This design was run with modified .lib files in place of the original ASAP7 PDK's. Gate delays, capacitances and power were changed (see the excerpt below), so these are not the results of the original ASAP7. The PDK's .lef, .gds and wire RC files are unchanged.

File: src/rtl/matmul_pkg.sv
// Shared definitions for the matrix-multiply sequencer.
//   state_t    : controller phases, in the order a run visits them
//   DEFAULT_N  : default matrix dimension
//   addr_width : address bits needed to index N*N elements (at least 1)
//   cnt_width  : bits needed for a 0..N-1 loop counter (at least 1)
package matmul_pkg;

    typedef enum logic [2:0] {
        IDLE,
        LOAD_A,
        LOAD_B,
        CALC,
        WRITE,
        OUT,
        DONE
    } state_t;

    localparam int DEFAULT_N = 3;

    function automatic int addr_width(input int n);
        return (n * n <= 1) ? 1 : $clog2(n * n);
    endfunction

    function automatic int cnt_width(input int n);
        return (n <= 1) ? 1 : $clog2(n);
    endfunction

endpackage

File: src/rtl/matmul_index_gen.sv
// i/j/k loop counters and incremental address generation for the MAC phase.
// Ports:
//   clk, srst        clock and synchronous active-high reset
//   k_step           one CALC cycle: advance k (wraps after N-1)
//   ij_step          one WRITE cycle: advance j, and i when j wraps
//   k_first, k_last  k == 0 / k == N-1
//   ij_last          i == N-1 and j == N-1 (last C element)
//   a_addr           i*N + k
//   b_addr           k*N + j
//   c_addr           i*N + j
// No multipliers: every address is kept as a running sum.
module matmul_index_gen
    import matmul_pkg::*;
#(
    parameter int N  = DEFAULT_N,
    parameter int AW = addr_width(DEFAULT_N)
) (
    input  logic          clk,
    input  logic          srst,
    input  logic          k_step,
    input  logic          ij_step,
    output logic          k_first,
    output logic          k_last,
    output logic          ij_last,
    output logic [AW-1:0] a_addr,
    output logic [AW-1:0] b_addr,
    output logic [AW-1:0] c_addr
);

    localparam int            CW   = cnt_width(N);
    localparam logic [CW-1:0] LAST = CW'(N - 1);
    localparam logic [AW-1:0] STEP = AW'(N);

    logic [CW-1:0] k_reg, j_reg, i_reg;
    logic [AW-1:0] row_base_reg;   // i*N
    logic [AW-1:0] a_addr_reg, b_addr_reg, c_addr_reg;

    always_ff @(posedge clk) begin
        if (srst) begin
            k_reg        <= '0;
            j_reg        <= '0;
            i_reg        <= '0;
            row_base_reg <= '0;
            a_addr_reg   <= '0;
            b_addr_reg   <= '0;
            c_addr_reg   <= '0;
        end else begin
            if (k_step) begin
                if (k_reg == LAST) begin
                    // Rewind to the start of the current dot product.
                    k_reg      <= '0;
                    a_addr_reg <= row_base_reg;
                    b_addr_reg <= AW'(j_reg);
                end else begin
                    k_reg      <= k_reg + CW'(1);
                    a_addr_reg <= a_addr_reg + AW'(1);
                    b_addr_reg <= b_addr_reg + STEP;
                end
            end
            if (ij_step) begin
                // C is written in row-major order, so its address just counts.
                c_addr_reg <= ij_last ? '0 : c_addr_reg + AW'(1);
                if (j_reg == LAST) begin
                    j_reg      <= '0;
                    b_addr_reg <= '0;
                    if (i_reg == LAST) begin
                        i_reg        <= '0;
                        row_base_reg <= '0;
                        a_addr_reg   <= '0;
                    end else begin
                        i_reg        <= i_reg + CW'(1);
                        row_base_reg <= row_base_reg + STEP;
                        a_addr_reg   <= row_base_reg + STEP;
                    end
                end else begin
                    j_reg      <= j_reg + CW'(1);
                    b_addr_reg <= AW'(j_reg) + AW'(1);
                    a_addr_reg <= row_base_reg;
                end
            end
        end
    end

    assign k_first = (k_reg == '0);
    assign k_last  = (k_reg == LAST);
    assign ij_last = (i_reg == LAST) && (j_reg == LAST);
    assign a_addr  = a_addr_reg;
    assign b_addr  = b_addr_reg;
    assign c_addr  = c_addr_reg;

endmodule

File: src/rtl/matmul_controller.sv
// Sequencing FSM for an N x N matrix multiplier built around one MAC unit.
// Loads A then B from the shared data bus, runs i/j/k over the MAC, writes
// each C element, then streams C out and pulses done.
// Ports:
//   clk, rst          clock and synchronous active-high reset
//   st                start request, only looked at in IDLE
//   busy, done        status; done pulses for one cycle at the end of a run
//   a_we, b_we        A/B memory write strobes, element index on wr_addr
//   a_addr, b_addr    A/B read addresses during CALC
//   mac_en, mac_clr   MAC accumulate / restart-with-product
//   c_we, c_addr      C memory write strobe and address
//   out_valid         C[out_addr] is on the data output this cycle
module matmul_controller
    import matmul_pkg::*;
#(
    parameter int N  = DEFAULT_N,
    parameter int AW = addr_width(DEFAULT_N)
) (
    input  logic          clk,
    input  logic          rst,
    input  logic          st,
    output logic          busy,
    output logic          done,
    output logic          a_we,
    output logic          b_we,
    output logic [AW-1:0] wr_addr,
    output logic [AW-1:0] a_addr,
    output logic [AW-1:0] b_addr,
    output logic          mac_en,
    output logic          mac_clr,
    output logic          c_we,
    output logic [AW-1:0] c_addr,
    output logic          out_valid,
    output logic [AW-1:0] out_addr
);

    localparam logic [AW-1:0] CNT_LAST = AW'(N * N - 1);

    state_t        state_reg, state_next;
    logic [AW-1:0] cnt_reg;   // element index, shared by LOAD_A, LOAD_B and OUT
    logic          cnt_last;
    logic          k_step, ij_step;
    logic          k_first, k_last, ij_last;

    assign cnt_last = (cnt_reg == CNT_LAST);

    matmul_index_gen #(
        .N  (N),
        .AW (AW)
    ) u_index_gen (
        .clk     (clk),
        .srst    (rst),
        .k_step  (k_step),
        .ij_step (ij_step),
        .k_first (k_first),
        .k_last  (k_last),
        .ij_last (ij_last),
        .a_addr  (a_addr),
        .b_addr  (b_addr),
        .c_addr  (c_addr)
    );

    // State register
    always_ff @(posedge clk) begin
        if (rst) begin
            state_reg <= IDLE;
        end else begin
            state_reg <= state_next;
        end
    end

    // Element counter: wraps to zero at the end of each streaming phase so
    // the next phase starts at element 0 without extra control.
    always_ff @(posedge clk) begin
        if (rst) begin
            cnt_reg <= '0;
        end else if (state_reg == LOAD_A || state_reg == LOAD_B || state_reg == OUT) begin
            cnt_reg <= cnt_last ? '0 : cnt_reg + AW'(1);
        end
    end

    // Next-state logic
    always_comb begin
        state_next = state_reg;
        case (state_reg)
            IDLE:    if (st)       state_next = LOAD_A;
            LOAD_A:  if (cnt_last) state_next = LOAD_B;
            LOAD_B:  if (cnt_last) state_next = CALC;
            CALC:    if (k_last)   state_next = WRITE;
            WRITE:   state_next = ij_last ? OUT : CALC;
            OUT:     if (cnt_last) state_next = DONE;
            DONE:    state_next = IDLE;
            default: state_next = IDLE;
        endcase
    end

    // Output decode
    always_comb begin
        busy      = (state_reg != IDLE);
        done      = 1'b0;
        a_we      = 1'b0;
        b_we      = 1'b0;
        mac_en    = 1'b0;
        mac_clr   = 1'b0;
        c_we      = 1'b0;
        out_valid = 1'b0;
        k_step    = 1'b0;
        ij_step   = 1'b0;
        case (state_reg)
            LOAD_A:  a_we = 1'b1;
            LOAD_B:  b_we = 1'b1;
            CALC: begin
                mac_en  = 1'b1;
                mac_clr = k_first;
                k_step  = 1'b1;
            end
            WRITE: begin
                c_we    = 1'b1;
                ij_step = 1'b1;
            end
            OUT:     out_valid = 1'b1;
            DONE:    done = 1'b1;
            default: ;
        endcase
    end

    assign wr_addr  = cnt_reg;
    assign out_addr = cnt_reg;

endmodule

File: config.mk
export PLATFORM = asap7
export DESIGN_NAME = matmul_controller
export DESIGN_NICKNAME = d
export VERILOG_FILES = /design/src/rtl/matmul_pkg.sv /design/src/rtl/matmul_index_gen.sv /design/src/rtl/matmul_controller.sv
export SDC_FILE = /design/constraint.sdc
export NUM_CORES = 1
export LEC_CHECK = 0
export ABC_AREA = 1
export ABC_CLOCK_PERIOD_IN_PS = 300
export BUFFER_PORTS_ARGS = -buffer_cell BUFx2_ASAP7_75t_R
export CAP_MARGIN = 20
export CORE_MARGIN = 0.75
export CORE_UTILIZATION = 59
export CORNER = TC
export CTS_BUF_LIST = BUFx8_ASAP7_75t_R
export CTS_CLUSTER_DIAMETER = 30
export DETAILED_ROUTE_END_ITERATION = 10
export PLACE_DENSITY = 0.87
export SYNTH_ARGS = -nofsm -noshare
export SYNTH_HDL_FRONTEND = slang
export SYNTH_SLANG_ARGS = --single-unit
export TC_NLDM_LIB_FILES = /design/modified/asap7sc7p5t_AO_RVT_TT_nldm_211120.lib /design/modified/asap7sc7p5t_INVBUF_RVT_TT_nldm_220122.lib /design/modified/asap7sc7p5t_OA_RVT_TT_nldm_211120.lib /design/modified/asap7sc7p5t_SIMPLE_RVT_TT_nldm_211120.lib /design/modified/asap7sc7p5t_SEQ_RVT_TT_nldm_220123.lib
File: constraint.sdc
# times in ps, capacitances in fF
create_clock -name clk -period 300 [get_ports clk]
set_input_delay 45 -clock clk [delete_from_list [all_inputs] [get_ports clk]]
set_output_delay 45 -clock clk [all_outputs]
set_load 10 [all_outputs]
File: asap7_excerpts/config.mk
# Some lines of asap7/config.mk
# The design's config.mk overrides what is set with ?=.
export DONT_USE_CELLS          = *x1p*_ASAP7* *xp*_ASAP7*
export DONT_USE_CELLS          += SDF* ICG*
export PLACE_DENSITY ?= 0.60
export MIN_ROUTING_LAYER       ?= M2
export MIN_CLK_ROUTING_LAYER   ?= M4
export MAX_ROUTING_LAYER       ?= M7
File: asap7_excerpts/tech.lef
# Some lines of asap7/lef/asap7_tech_1x_201209.lef
LAYER M2
  TYPE ROUTING ;
  DIRECTION HORIZONTAL ;
  WIDTH 0.018 ;
  PITCH 0.045 0.036 ;
END M2
LAYER M3
  TYPE ROUTING ;
  DIRECTION VERTICAL ;
  PITCH 0.036 ;
  WIDTH 0.018 ;
END M3
LAYER M4
  TYPE ROUTING ;
  DIRECTION HORIZONTAL ;
  PITCH 0.048 ;
  WIDTH 0.024 ;
END M4
LAYER M5
  TYPE ROUTING ;
  DIRECTION VERTICAL ;
  PITCH 0.048 ;
  WIDTH 0.024 ;
END M5
LAYER M6
  TYPE ROUTING ;
  DIRECTION HORIZONTAL ;
  PITCH 0.064 ;
  WIDTH 0.032 ;
END M6
LAYER M7
  TYPE ROUTING ;
  DIRECTION VERTICAL ;
  PITCH 0.064 ;
  WIDTH 0.032 ;
  TYPE ROUTING ;
  DIRECTION VERTICAL ;
END M7
# Some lines of asap7/lef/asap7sc7p5t_28_R_1x_220121a.lef
SITE asap7sc7p5t
  CLASS CORE ;
  SIZE 0.054 BY 0.270 ;
END asap7sc7p5t
File: asap7_excerpts/setRC.tcl
# Some lines of asap7/setRC.tcl
# kohm/um and fF/um, for estimates until the routed wires are extracted.
set_layer_rc -layer M2 -resistance 4.62311E-02 -capacitance 1.84542E-01
set_layer_rc -layer M3 -resistance 3.63251E-02 -capacitance 1.53955E-01
set_layer_rc -layer M4 -resistance 2.03083E-02 -capacitance 1.89434E-01
set_layer_rc -layer M5 -resistance 1.93005E-02 -capacitance 1.71593E-01
set_layer_rc -layer M6 -resistance 1.18619E-02 -capacitance 1.76146E-01
set_layer_rc -layer M7 -resistance 1.25311E-02 -capacitance 1.47030E-01
set_wire_rc -signal -resistance 3.23151E-02 -capacitance 1.73323E-01
set_wire_rc -clock -resistance 5.13971E-02 -capacitance 1.44549E-01
File: asap7_excerpts/modified/cells.lib
/* Modified .lib (not the original ASAP7 values) */
/* Excerpt of the modified library that the flow read. Cells: for some kinds of gate, the type with
   the most instances after synthesis. Some cells of the worst setup path after synthesis are
   included. Some of that path's arcs have their delay table, with only the index points near the
   path's slews and loads. Further tables are examples, with their first few index points only. All
   files have the units and conditions of the first. Everything else is left out. */
/* /design/modified/asap7sc7p5t_AO_RVT_TT_nldm_211120.lib (modified) */
library (asap7sc7p5t_AO_RVT_TT_nldm_211120) {
  delay_model : table_lookup;
  capacitive_load_unit (1,ff);
  leakage_power_unit : "1pW";
  time_unit : "1ps";
  voltage_unit : "1V";
  input_threshold_pct_fall : 50;
  input_threshold_pct_rise : 50;
  nom_voltage : 0.7;
  output_threshold_pct_fall : 50;
  output_threshold_pct_rise : 50;
  slew_lower_threshold_pct_fall : 10;
  slew_lower_threshold_pct_rise : 10;
  slew_upper_threshold_pct_fall : 90;
  slew_upper_threshold_pct_rise : 90;
  lu_table_template (delay_template_7x7_x1) {
    variable_1 : input_net_transition;
    variable_2 : total_output_net_capacitance;
  }
  cell (AO21x1_ASAP7_75t_R) {
    area : 0.08748;
    leakage_power () {
      value : 127.4;
    }
    pin (Y) {
      direction : output;
      function : "(A1 * A2) + (B)";
      timing () {
        related_pin : "A1";
        timing_sense : positive_unate;
        timing_type : combinational;
        cell_fall (delay_template_7x7_x1) {
          index_1 ("10, 20, 40");
          index_2 ("0.72, 1.44, 2.88");
          values ( \
            "31.1177, 35.589, 43.3341", \
            "35.9081, 40.3621, 48.1118", \
            "43.9818, 48.5875, 56.4424" \
          );
        }
      }
    }
    pin (A1) {
      direction : input;
      capacitance : 0.622748;
    }
    pin (A2) {
      direction : input;
      capacitance : 0.638422;
    }
    pin (B) {
      direction : input;
      capacitance : 0.639225;
    }
  }
}
/* /design/modified/asap7sc7p5t_INVBUF_RVT_TT_nldm_220122.lib (modified) */
library (asap7sc7p5t_INVBUF_RVT_TT_nldm_211120) {
  lu_table_template (delay_template_7x7_x1) {
    variable_1 : input_net_transition;
    variable_2 : total_output_net_capacitance;
  }
  power_lut_template (power_template_7x7_x1) {
    variable_1 : input_transition_time;
    variable_2 : total_output_net_capacitance;
  }
  cell (BUFx12f_ASAP7_75t_R) {
    area : 0.26244;
    pin (Y) {
      direction : output;
      function : "A";
      timing () {
        related_pin : "A";
        timing_sense : positive_unate;
        timing_type : combinational;
        cell_fall (delay_template_7x7_x1) {
          index_1 ("20, 40, 80");
          index_2 ("5.76, 11.52");
          values ( \
            "30.9202, 34.2924", \
            "39.452, 42.9356", \
            "51.1341, 54.9021" \
          );
        }
      }
    }
    pin (A) {
      direction : input;
      capacitance : 2.06173;
    }
  }
  cell (BUFx2_ASAP7_75t_R) {
    area : 0.0729;
    leakage_power () {
      value : 252.388;
    }
    pin (Y) {
      direction : output;
      function : "A";
    }
    pin (A) {
      direction : input;
      capacitance : 0.470166;
    }
  }
  cell (INVx1_ASAP7_75t_R) {
    area : 0.04374;
    leakage_power () {
      value : 54.7399;
    }
    pin (Y) {
      direction : output;
      function : "!A";
      internal_power () {
        related_pin : "A";
        rise_power (power_template_7x7_x1) {
          index_1 ("5, 10, 20");
          index_2 ("0.72, 1.44");
          values ( \
            "0.18358, 0.188383", \
            "0.175518, 0.180049", \
            "0.172691, 0.175556" \
          );
        }
      }
    }
    pin (A) {
      direction : input;
      capacitance : 0.619928;
    }
  }
  cell (INVx2_ASAP7_75t_R) {
    area : 0.05832;
    pin (Y) {
      direction : output;
      function : "!A";
      timing () {
        related_pin : "A";
        timing_sense : negative_unate;
        timing_type : combinational;
        cell_rise (delay_template_7x7_x1) {
          index_1 ("10, 20, 40");
          index_2 ("1.44, 2.88");
          values ( \
            "7.617, 10.2924", \
            "10.185, 13.6337", \
            "13.6794, 18.4768" \
          );
        }
      }
    }
    pin (A) {
      direction : input;
      capacitance : 1.19281;
    }
  }
}
/* /design/modified/asap7sc7p5t_OA_RVT_TT_nldm_211120.lib (modified) */
library (asap7sc7p5t_OA_RVT_TT_nldm_211120) {
  lu_table_template (delay_template_7x7_x1) {
    variable_1 : input_net_transition;
    variable_2 : total_output_net_capacitance;
  }
  cell (OAI21x1_ASAP7_75t_R) {
    area : 0.11664;
    leakage_power () {
      value : 225.537;
    }
    pin (Y) {
      direction : output;
      function : "(!A1 * !A2) + (!B)";
      timing () {
        related_pin : "A1";
        timing_sense : negative_unate;
        timing_type : combinational;
        cell_rise (delay_template_7x7_x1) {
          index_1 ("5, 10, 20");
          index_2 ("0.72, 1.44");
          values ( \
            "11.8813, 15.1586", \
            "13.6259, 16.936", \
            "17.2445, 20.7264" \
          );
        }
      }
    }
    pin (A1) {
      direction : input;
      capacitance : 1.346;
    }
    pin (A2) {
      direction : input;
      capacitance : 1.15252;
    }
    pin (B) {
      direction : input;
      capacitance : 1.51333;
    }
  }
}
/* /design/modified/asap7sc7p5t_SIMPLE_RVT_TT_nldm_211120.lib (modified) */
library (asap7sc7p5t_SIMPLE_RVT_TT_nldm_211120) {
  lu_table_template (delay_template_7x7_x1) {
    variable_1 : input_net_transition;
    variable_2 : total_output_net_capacitance;
  }
  power_lut_template (power_template_7x7_x1) {
    variable_1 : input_transition_time;
    variable_2 : total_output_net_capacitance;
  }
  cell (NAND2x1_ASAP7_75t_R) {
    area : 0.08748;
    leakage_power () {
      value : 77.5502;
    }
    pin (Y) {
      direction : output;
      function : "(!A) + (!B)";
      internal_power () {
        related_pin : "B";
        rise_power (power_template_7x7_x1) {
          index_1 ("5, 10");
          index_2 ("0.72, 1.44");
          values ( \
            "0.230735, 0.239914", \
            "0.221658, 0.228849" \
          );
        }
      }
    }
    pin (A) {
      direction : input;
      capacitance : 1.04959;
    }
    pin (B) {
      direction : input;
      capacitance : 1.04975;
    }
  }
  cell (NAND2x2_ASAP7_75t_R) {
    area : 0.1458;
    pin (Y) {
      direction : output;
      function : "(!A) + (!B)";
      timing () {
        related_pin : "B";
        timing_sense : negative_unate;
        timing_type : combinational;
        cell_rise (delay_template_7x7_x1) {
          index_1 ("20, 40");
          index_2 ("11.52, 23.04");
          values ( \
            "31.6003, 52.789", \
            "38.6509, 59.6477" \
          );
        }
      }
    }
    pin (A) {
      direction : input;
      capacitance : 2.03737;
    }
    pin (B) {
      direction : input;
      capacitance : 2.16189;
    }
  }
  cell (NOR2x1_ASAP7_75t_R) {
    area : 0.08748;
    leakage_power () {
      value : 112.426;
    }
    pin (Y) {
      direction : output;
      function : "(!A * !B)";
    }
    pin (A) {
      direction : input;
      capacitance : 0.911238;
    }
    pin (B) {
      direction : input;
      capacitance : 0.925634;
    }
  }
  cell (NOR2x2_ASAP7_75t_R) {
    area : 0.1458;
    pin (Y) {
      direction : output;
      function : "(!A * !B)";
      timing () {
        related_pin : "A";
        timing_sense : negative_unate;
        timing_type : combinational;
        cell_rise (delay_template_7x7_x1) {
          index_1 ("10, 20");
          index_2 ("1.44, 2.88, 5.76");
          values ( \
            "16.8351, 21.3154, 30.1173", \
            "20.4963, 25.5006, 34.3689" \
          );
        }
      }
    }
    pin (A) {
      direction : input;
      capacitance : 1.75702;
    }
    pin (B) {
      direction : input;
      capacitance : 1.86626;
    }
  }
  cell (OR3x1_ASAP7_75t_R) {
    area : 0.08748;
    leakage_power () {
      value : 125.459;
    }
    pin (Y) {
      direction : output;
      function : "(A) + (B) + (C)";
      timing () {
        related_pin : "A";
        timing_sense : positive_unate;
        timing_type : combinational;
        cell_rise (delay_template_7x7_x1) {
          index_1 ("5, 10, 20");
          index_2 ("0.72, 1.44, 2.88");
          values ( \
            "14.5021, 17.8378, 24.177", \
            "16.3286, 19.658, 26.0072", \
            "19.4624, 22.7999, 29.156" \
          );
        }
      }
    }
    pin (A) {
      direction : input;
      capacitance : 0.538273;
    }
    pin (B) {
      direction : input;
      capacitance : 0.503286;
    }
    pin (C) {
      direction : input;
      capacitance : 0.503547;
    }
  }
  cell (XOR2x2_ASAP7_75t_R) {
    area : 0.16038;
    leakage_power () {
      value : 256.046;
    }
    pin (Y) {
      direction : output;
      function : "(A * !B) + (!A * B)";
      timing () {
        related_pin : "A";
        timing_sense : positive_unate;
        timing_type : combinational;
        when : "!B";
        cell_rise (delay_template_7x7_x1) {
          index_1 ("5, 10, 20");
          index_2 ("1.44, 2.88");
          values ( \
            "18.3659, 21.4806", \
            "19.3276, 22.4403", \
            "21.111, 24.2091" \
          );
        }
      }
    }
    pin (A) {
      direction : input;
      capacitance : 1.07738;
    }
    pin (B) {
      direction : input;
      capacitance : 1.13728;
    }
  }
}
/* /design/modified/asap7sc7p5t_SEQ_RVT_TT_nldm_220123.lib (modified) */
library (asap7sc7p5t_SEQ_RVT_TT_nldm_220123) {
  lu_table_template (delay_template_7x7) {
    variable_1 : input_net_transition;
    variable_2 : total_output_net_capacitance;
  }
  power_lut_template (passive_power_template_7x1) {
    variable_1 : input_transition_time;
  }
  cell (DFFHQNx1_ASAP7_75t_R) {
    area : 0.2916;
    leakage_power () {
      value : 227.44;
    }
    pin (QN) {
      direction : output;
      function : "IQN";
      timing () {
        related_pin : "CLK";
        timing_sense : non_unate;
        timing_type : rising_edge;
        cell_fall (delay_template_7x7) {
          index_1 ("5, 10, 20");
          index_2 ("1.44, 2.88, 5.76");
          values ( \
            "45.0599, 52.461, 63.5204", \
            "46.6062, 54.008, 65.0677", \
            "49.5191, 56.9193, 67.9818" \
          );
        }
      }
    }
    pin (CLK) {
      direction : input;
      capacitance : 0.560188;
      internal_power () {
        when : "(!D * !QN)";
        fall_power (passive_power_template_7x1) {
          index_1 ("5, 10, 20");
          values ( \
            "0.550884, 0.547589, 0.541926" \
          );
        }
      }
    }
    pin (D) {
      direction : input;
      capacitance : 0.65941;
    }
    ff (IQN,IQNN) {
      clocked_on : "CLK";
      next_state : "!D";
    }
  }
}
# results with the modified .lib
# Yosys cells after proc, flatten, opt, wreduce, memory -nomap -nowiden
# Index checks and enable logic that the tools add are counted.
[word_totals]
regBits = 29
in_bits = 3
out_inout_bits = 28
wordCells = 70
[classes]
n_addsub = 9
eq_ne = 15
muxes = 28
n_reduce_logical = 9
[op_table]
columns = ["operator", "count"]
rows = [
  ["4-bit 2-to-1 mux", 11],
  ["3-bit 2-to-1 mux", 6],
  ["3-bit one-hot mux with 6 select lines", 1],
  ["4-bit by 1-bit adder with 4-bit output, second input constant", 3],
  ["2-bit inequality test, second input constant", 5],
  ["3-bit equality test, second input constant", 3],
  ["4-bit by 2-bit adder with 4-bit output, second input constant", 2],
  ["1-bit 2-to-1 mux", 7],
  ["2-bit by 1-bit adder with 2-bit output, second input constant", 3],
  ["2-bit equality test, second input constant", 3],
  ["3-bit by 2-bit equality test with 1-bit output, second input constant", 2],
  ["2-bit 2-to-1 mux", 3],
  ["5-bit AND reduction", 1],
  ["4-bit equality test, second input constant", 1],
  ["2-bit by 1-bit adder with 3-bit output, second input constant", 1],
  ["3-bit by 1-bit equality test with 1-bit output, second input constant", 1],
  ["3-bit zero test", 1],
  ["3-bit nonzero test", 1],
  ["2-bit zero test", 1],
  ["1-bit logical OR", 2],
  ["2-bit AND reduction", 1],
  ["2-bit nonzero test", 1],
  ["1-bit logical AND", 1],
]

# Logic depth before layout (Yosys ltp)
[logic_depth]
ltp_word = 4
depth_mapped = 10
depth_no_buf = 10

# Modules after synthesis
# Synthesis repeated with hierarchy kept, for this count alone.
[unflattened]
cells_unflattened = 290
area_unflattened_um2 = 30.939
[modules_own_cells]
columns = ["module", "instances", "cells_per_inst", "area_each_um2", "seq_area_each_um2"]
rows = [
  ["matmul_index_gen", 1, 195, 20.879, 6.415],
  ["matmul_controller", 1, 95, 10.060, 2.041],
]

# Least setup slack after synthesis
# OpenSTA, ideal clock, no wires.
[synth_timing]
path_type = "reg2reg"
start = "register state_reg[0]"
end = "register u_index_gen.a_addr_reg[0], in the netlist u_index_gen.a_addr[0]"
setup_time_ps = 12.4
arrival_time_ps = 243.9
required_ps = 287.6
setup_slack_ps = 43.7
path_stages_with_launch = 10
n_path_buf = 1
period_less_slack_ps = 256.3
path_cell_list = "DFFHQNx1 BUFx12f NOR2x2 NAND2x2 NAND2x2 INVx6 AO21x1 INVx1 NAND2x1 INVx2"
[synth_between]
elab_chain_len = 3
elab_cells_between_ends = 6
classes_between = "2 x eq/ne; 3 x mux; 1 x reduce/logical"
[synth_lines]
columns = ["element", "line", "text"]
rows = [
  ["from (decl)", "matmul_controller.sv:39", "state_t state_reg, state_next;"],
  ["from (signal assigned)", "matmul_controller.sv:68", "state_reg <= state_next;"],
  ["3-bit equality test or 3-bit by 2-bit equality test with 1-bit output (tied branches)", "matmul_controller.sv:109", "case (state_reg)"],
  ["1-bit 2-to-1 mux", "matmul_controller.sv:109", ""],
  ["4-bit 2-to-1 mux or 2-bit nonzero test (tied branches)", "--", ""],
  ["to (signal assigned)", "matmul_index_gen.sv:56", "a_addr_reg <= a_addr_reg + AW'(1);"],
  ["to (signal assigned)", "matmul_index_gen.sv:73", "a_addr_reg <= row_base_reg + STEP;"],
  ["to (signal assigned)", "matmul_index_gen.sv:78", "a_addr_reg <= row_base_reg;"],
  ["to (decl)", "matmul_index_gen.sv:36", "logic [AW-1:0] a_addr_reg, b_addr_reg, c_addr_reg;"],
]
# Parallel ways exist; a longest one is shown, timed or not.
# A chain may end at the register's enable or synchronous reset.

# Final worst setup path
[layout_timing]
start = "register state_reg[0]"
end = "output port mac_clr"
[layout_between]
elab_chain_len = 2
[layout_lines]
columns = ["element", "line", "text"]
rows = [
  ["3-bit by 2-bit equality test with 1-bit output", "matmul_controller.sv:109", ""],
  ["1-bit 2-to-1 mux", "matmul_controller.sv:109", ""],
  ["to (decl)", "matmul_controller.sv:30", "output logic mac_clr,"],
]
# No other way between the ends.

# The excerpt's cells in the synthesized netlist
[synth_cell_usage]
columns = ["cell_type", "count", "total_area_um2"]
rows = [
  ["INVx1", 91, 3.980],
  ["NAND2x1", 61, 5.336],
  ["DFFHQNx1", 29, 8.456],
  ["OAI21x1", 24, 2.799],
  ["AO21x1", 15, 1.312],
  ["OR3x1", 11, 0.962],
  ["XOR2x2", 8, 1.283],
  ["INVx2", 7, 0.408],
  ["NAND2x2", 6, 0.875],
  ["BUFx2", 5, 0.364],
  ["NOR2x1", 4, 0.350],
  ["BUFx12f", 3, 0.787],
  ["NOR2x2", 1, 0.146],
  ["types not in the excerpt (12)", 30, 4.170],
  ["all cells", 295, 31.230],
]

# Slew, load and delay along the worst setup path after synthesis
# OpenSTA, ideal clock, no wires.
[synth_launch]
path_type = "reg2reg"
launch_clock_arrival_ps = 0.0
[synth_arcs]
columns = ["cell_type", "arc", "edge_in_out", "input_slew_ps", "fanout", "load_cap_fF", "arc_delay_ps", "t_out_ps"]
rows = [
  ["DFFHQNx1", "CLK -> QN", "rise -> fall", 0.0, 1, 2.06, 46.7, 46.7],
  ["BUFx12f", "A -> Y", "fall -> fall", 26.0, 7, 8.31, 35.0, 81.7],
  ["NOR2x2", "A -> Y", "fall -> rise", 15.1, 2, 3.53, 25.5, 107.2],
  ["NAND2x2", "B -> Y", "rise -> fall", 32.5, 7, 6.96, 21.3, 128.5],
  ["NAND2x2", "B -> Y", "fall -> rise", 27.2, 10, 14.27, 39.2, 167.7],
  ["INVx6", "A -> Y", "rise -> fall", 65.7, 6, 4.83, 15.0, 182.7],
  ["AO21x1", "A1 -> Y", "fall -> fall", 17.3, 1, 0.62, 34.0, 216.7],
  ["INVx1", "A -> Y", "fall -> rise", 14.1, 1, 1.05, 10.4, 227.1],
  ["NAND2x1", "A -> Y", "rise -> fall", 12.4, 1, 1.19, 9.8, 237.0],
  ["INVx2", "A -> Y", "fall -> rise", 13.6, 1, 0.66, 6.9, 243.9],
]
[synth_capture]
arrival_time_ps = 243.9
required_ps = 287.6
setup_slack_ps = 43.7

# results with the modified .lib
==> results.tsv <==
metric	value	unit
number of detailed-route iterations in the first pass	4	
Post-CTS Hold Buffers	0	
H-tree Lvls	2	
later-pin clock latency in the skew report	69	ps
register area share after synthesis	0.271	
hold path start	rst	
RSZ-0062 raised after global routing	yes	
first-pass GRT wire length	849	um
dpl cells	371	
Initial DRC Count	38	
total clock sinks	29	
synth warn	1	
most common cell after layout, fill and taps aside	INVx1	
gpl congestion	0.540	
critical path class	reg -> out	
CORE AREA	50.8	um2
relative slew slack	0.755	
Setup Viol. Count Final	6	
period utilization	1.04	
Worst EP required	255	ps
HPWL Detailed	365	um
syn avg cell area	0.106	um2
Die Span X	8.78	um
CP Launch Type	flip-flop	
layout cell share with drive strength beyond 1	0.280	
I/O Buffers	30	
clk_skew	3.00	ps
CTS tree	built	
CTS max path bufs	2	
Synth cell types	25	
worst slew pin tran	78.5	ps
outcome	finished with violations	
largest net degree at the start of global routing	18	
dpl ws	23.8	ps
Hold Crit Class	in -> reg	
crit path max fanout	7	
Post-Layout Cell Count	395	
GRT Util Overall	0.0862	
reg2reg start	state_reg[0]	
CP endpoint kind	output pin	
final worst slack	-12.4	ps
Worst Setup SP	state_reg[0]	
VDD IR max	3.55	mV
M4 Wirelength	35	um
wire length on M2	201	um
via/cell ratio	5.60	
Yosys reg bits	29	
P_leak	0.0492	uW
Core Rows	26	
grt ovf	0	
vias in the first global route	2093	
Area Overhead vs Synth	19.7	%
M2 Use GR	0.178	
Ports	31	
syn_nets	298	
Mapped Area	31.2	um2
Die Ht	8.78	um
clk root buf	BUFx8	
GR Util M4	0.0279	
M3 GRT Util	0.178	
FMAX	3200	MHz
Residual DRC	0	
min Tclk post-route	312	ps
final hold slack	43.3	ps
most frequent cells in the layout	INVx1 (91), NAND2x1 (61), DFFHQNx1 (26), OAI21x1 (24), BUFx2 (22)	
via count	2213	
DIE AREA	77.0	um2
Maximum Capacitance Violations	0	
initial core utilization	0.615	
synthesized netlist cell count	295	
DRT Wirelength	520	um
GRT Max-Usage Layer	M2	
Final #Nets	345	
failing checks	negative setup slack	
Slew Viols, Final	0	
CTS buffer count	5	
drt wl/cell	1.32	um
pwr dens	19700	nW/um2
final antenna-violating net count	0	
Final Hold Fails	0	
antenna fix cells	0	
M3 wire len	267	um
arrival time at the worst endpoint	267	ps
Reg clk slew, reported paths	21	ps
cells in the mapped netlist:
cell type,count,share of area
XOR2x2,8,0.041
XNOR2x2,2,0.010
BUFx12f,3,0.025
OR3x1,11,0.031
NAND3x2,1,0.0093
OR2x2,3,0.0084
NOR2x2,1,0.0047
NAND2x1,61,0.17
INVx3,2,0.0047
AO21x1,15,0.042
BUFx5,1,0.0037
OA211x2,1,0.0037
INVx4,1,0.0028
OR4x1,2,0.0065
NAND2x2,6,0.028
OAI22x1,2,0.0093
NOR2x1,4,0.011
BUFx2,5,0.012
NAND3x1,12,0.062
INVx2,7,0.013
INVx6,1,0.0037
OAI21x1,24,0.090
INVx1,91,0.13
DFFHQNx1,29,0.27
BUFx6f,2,0.0093
layer usage:
layer / part of all wire / vias up
M3: 0.51 / 92
M6: 0 / 0
M2: 0.39 / 1160
M7: 0 / -
M4: 0.067 / 25
M5: 0.029 / 0
M1: - / 936
final cells by class:
cell class | count | area [um2]
inverter | 102 | 4.75
clock inverter | 3 | 0.190
timing repair buffer | 51 | 4.96
sequential | 29 | 8.50
tap | 52 | 1.52
multi-input combinational | 153 | 16.6
fill | 261 | 13.4
clock buffer | 5 | 0.875
cell families after synthesis:
| family | share of synthesized area |
|---|---|
| compound gates | 0.145 |
| flops | 0.271 |
| simple gates | 0.331 |
| xor+xnor | 0.0514 |
| buf+inv | 0.202 |
worst max-delay path: stages (launching register included):
cell and delay [ps]:
DFFHQNx2 65, NOR2x2 30, NAND2x2 19, OR3x1 38, INVx1 12, BUFx6f 33
repair_timing:
action,4_1_cts,5_1_grt
pin swaps,3,5
resized for setup,28,8
setup buffers,7,9
setup endpoints to repair,8,13
power breakdown:
group	total [uW]	internal (uW)	switching (uW)
Sequential	183	154	28.8
Combinational	456	157	299
Clock	99.2	50.4	48.8
Total	738	362	376
through the flow:
step	utilization	total power [uW]	cell area (um2)	TNS, ps
after floorplan	-	577	31.2	0
after global placement	0.667	603	33.9	0
after detailed placement	0.667	608	33.9	0
after CTS	0.713	724	36.2	-25.0
after global routing	0.736	761	37.4	-78.0
final	0.736	738	37.4	-33.3
final timing paths:
kind	slack [ps]	cells after the start	endpoint
max	-12	5	mac_clr
min	43	3	u_index_gen.j_reg[1]
max reg2reg	11	9	u_index_gen.a_addr[0]
min reg2reg	69	2	u_index_gen.c_addr[0]
(Power assumes the default switching activity.)
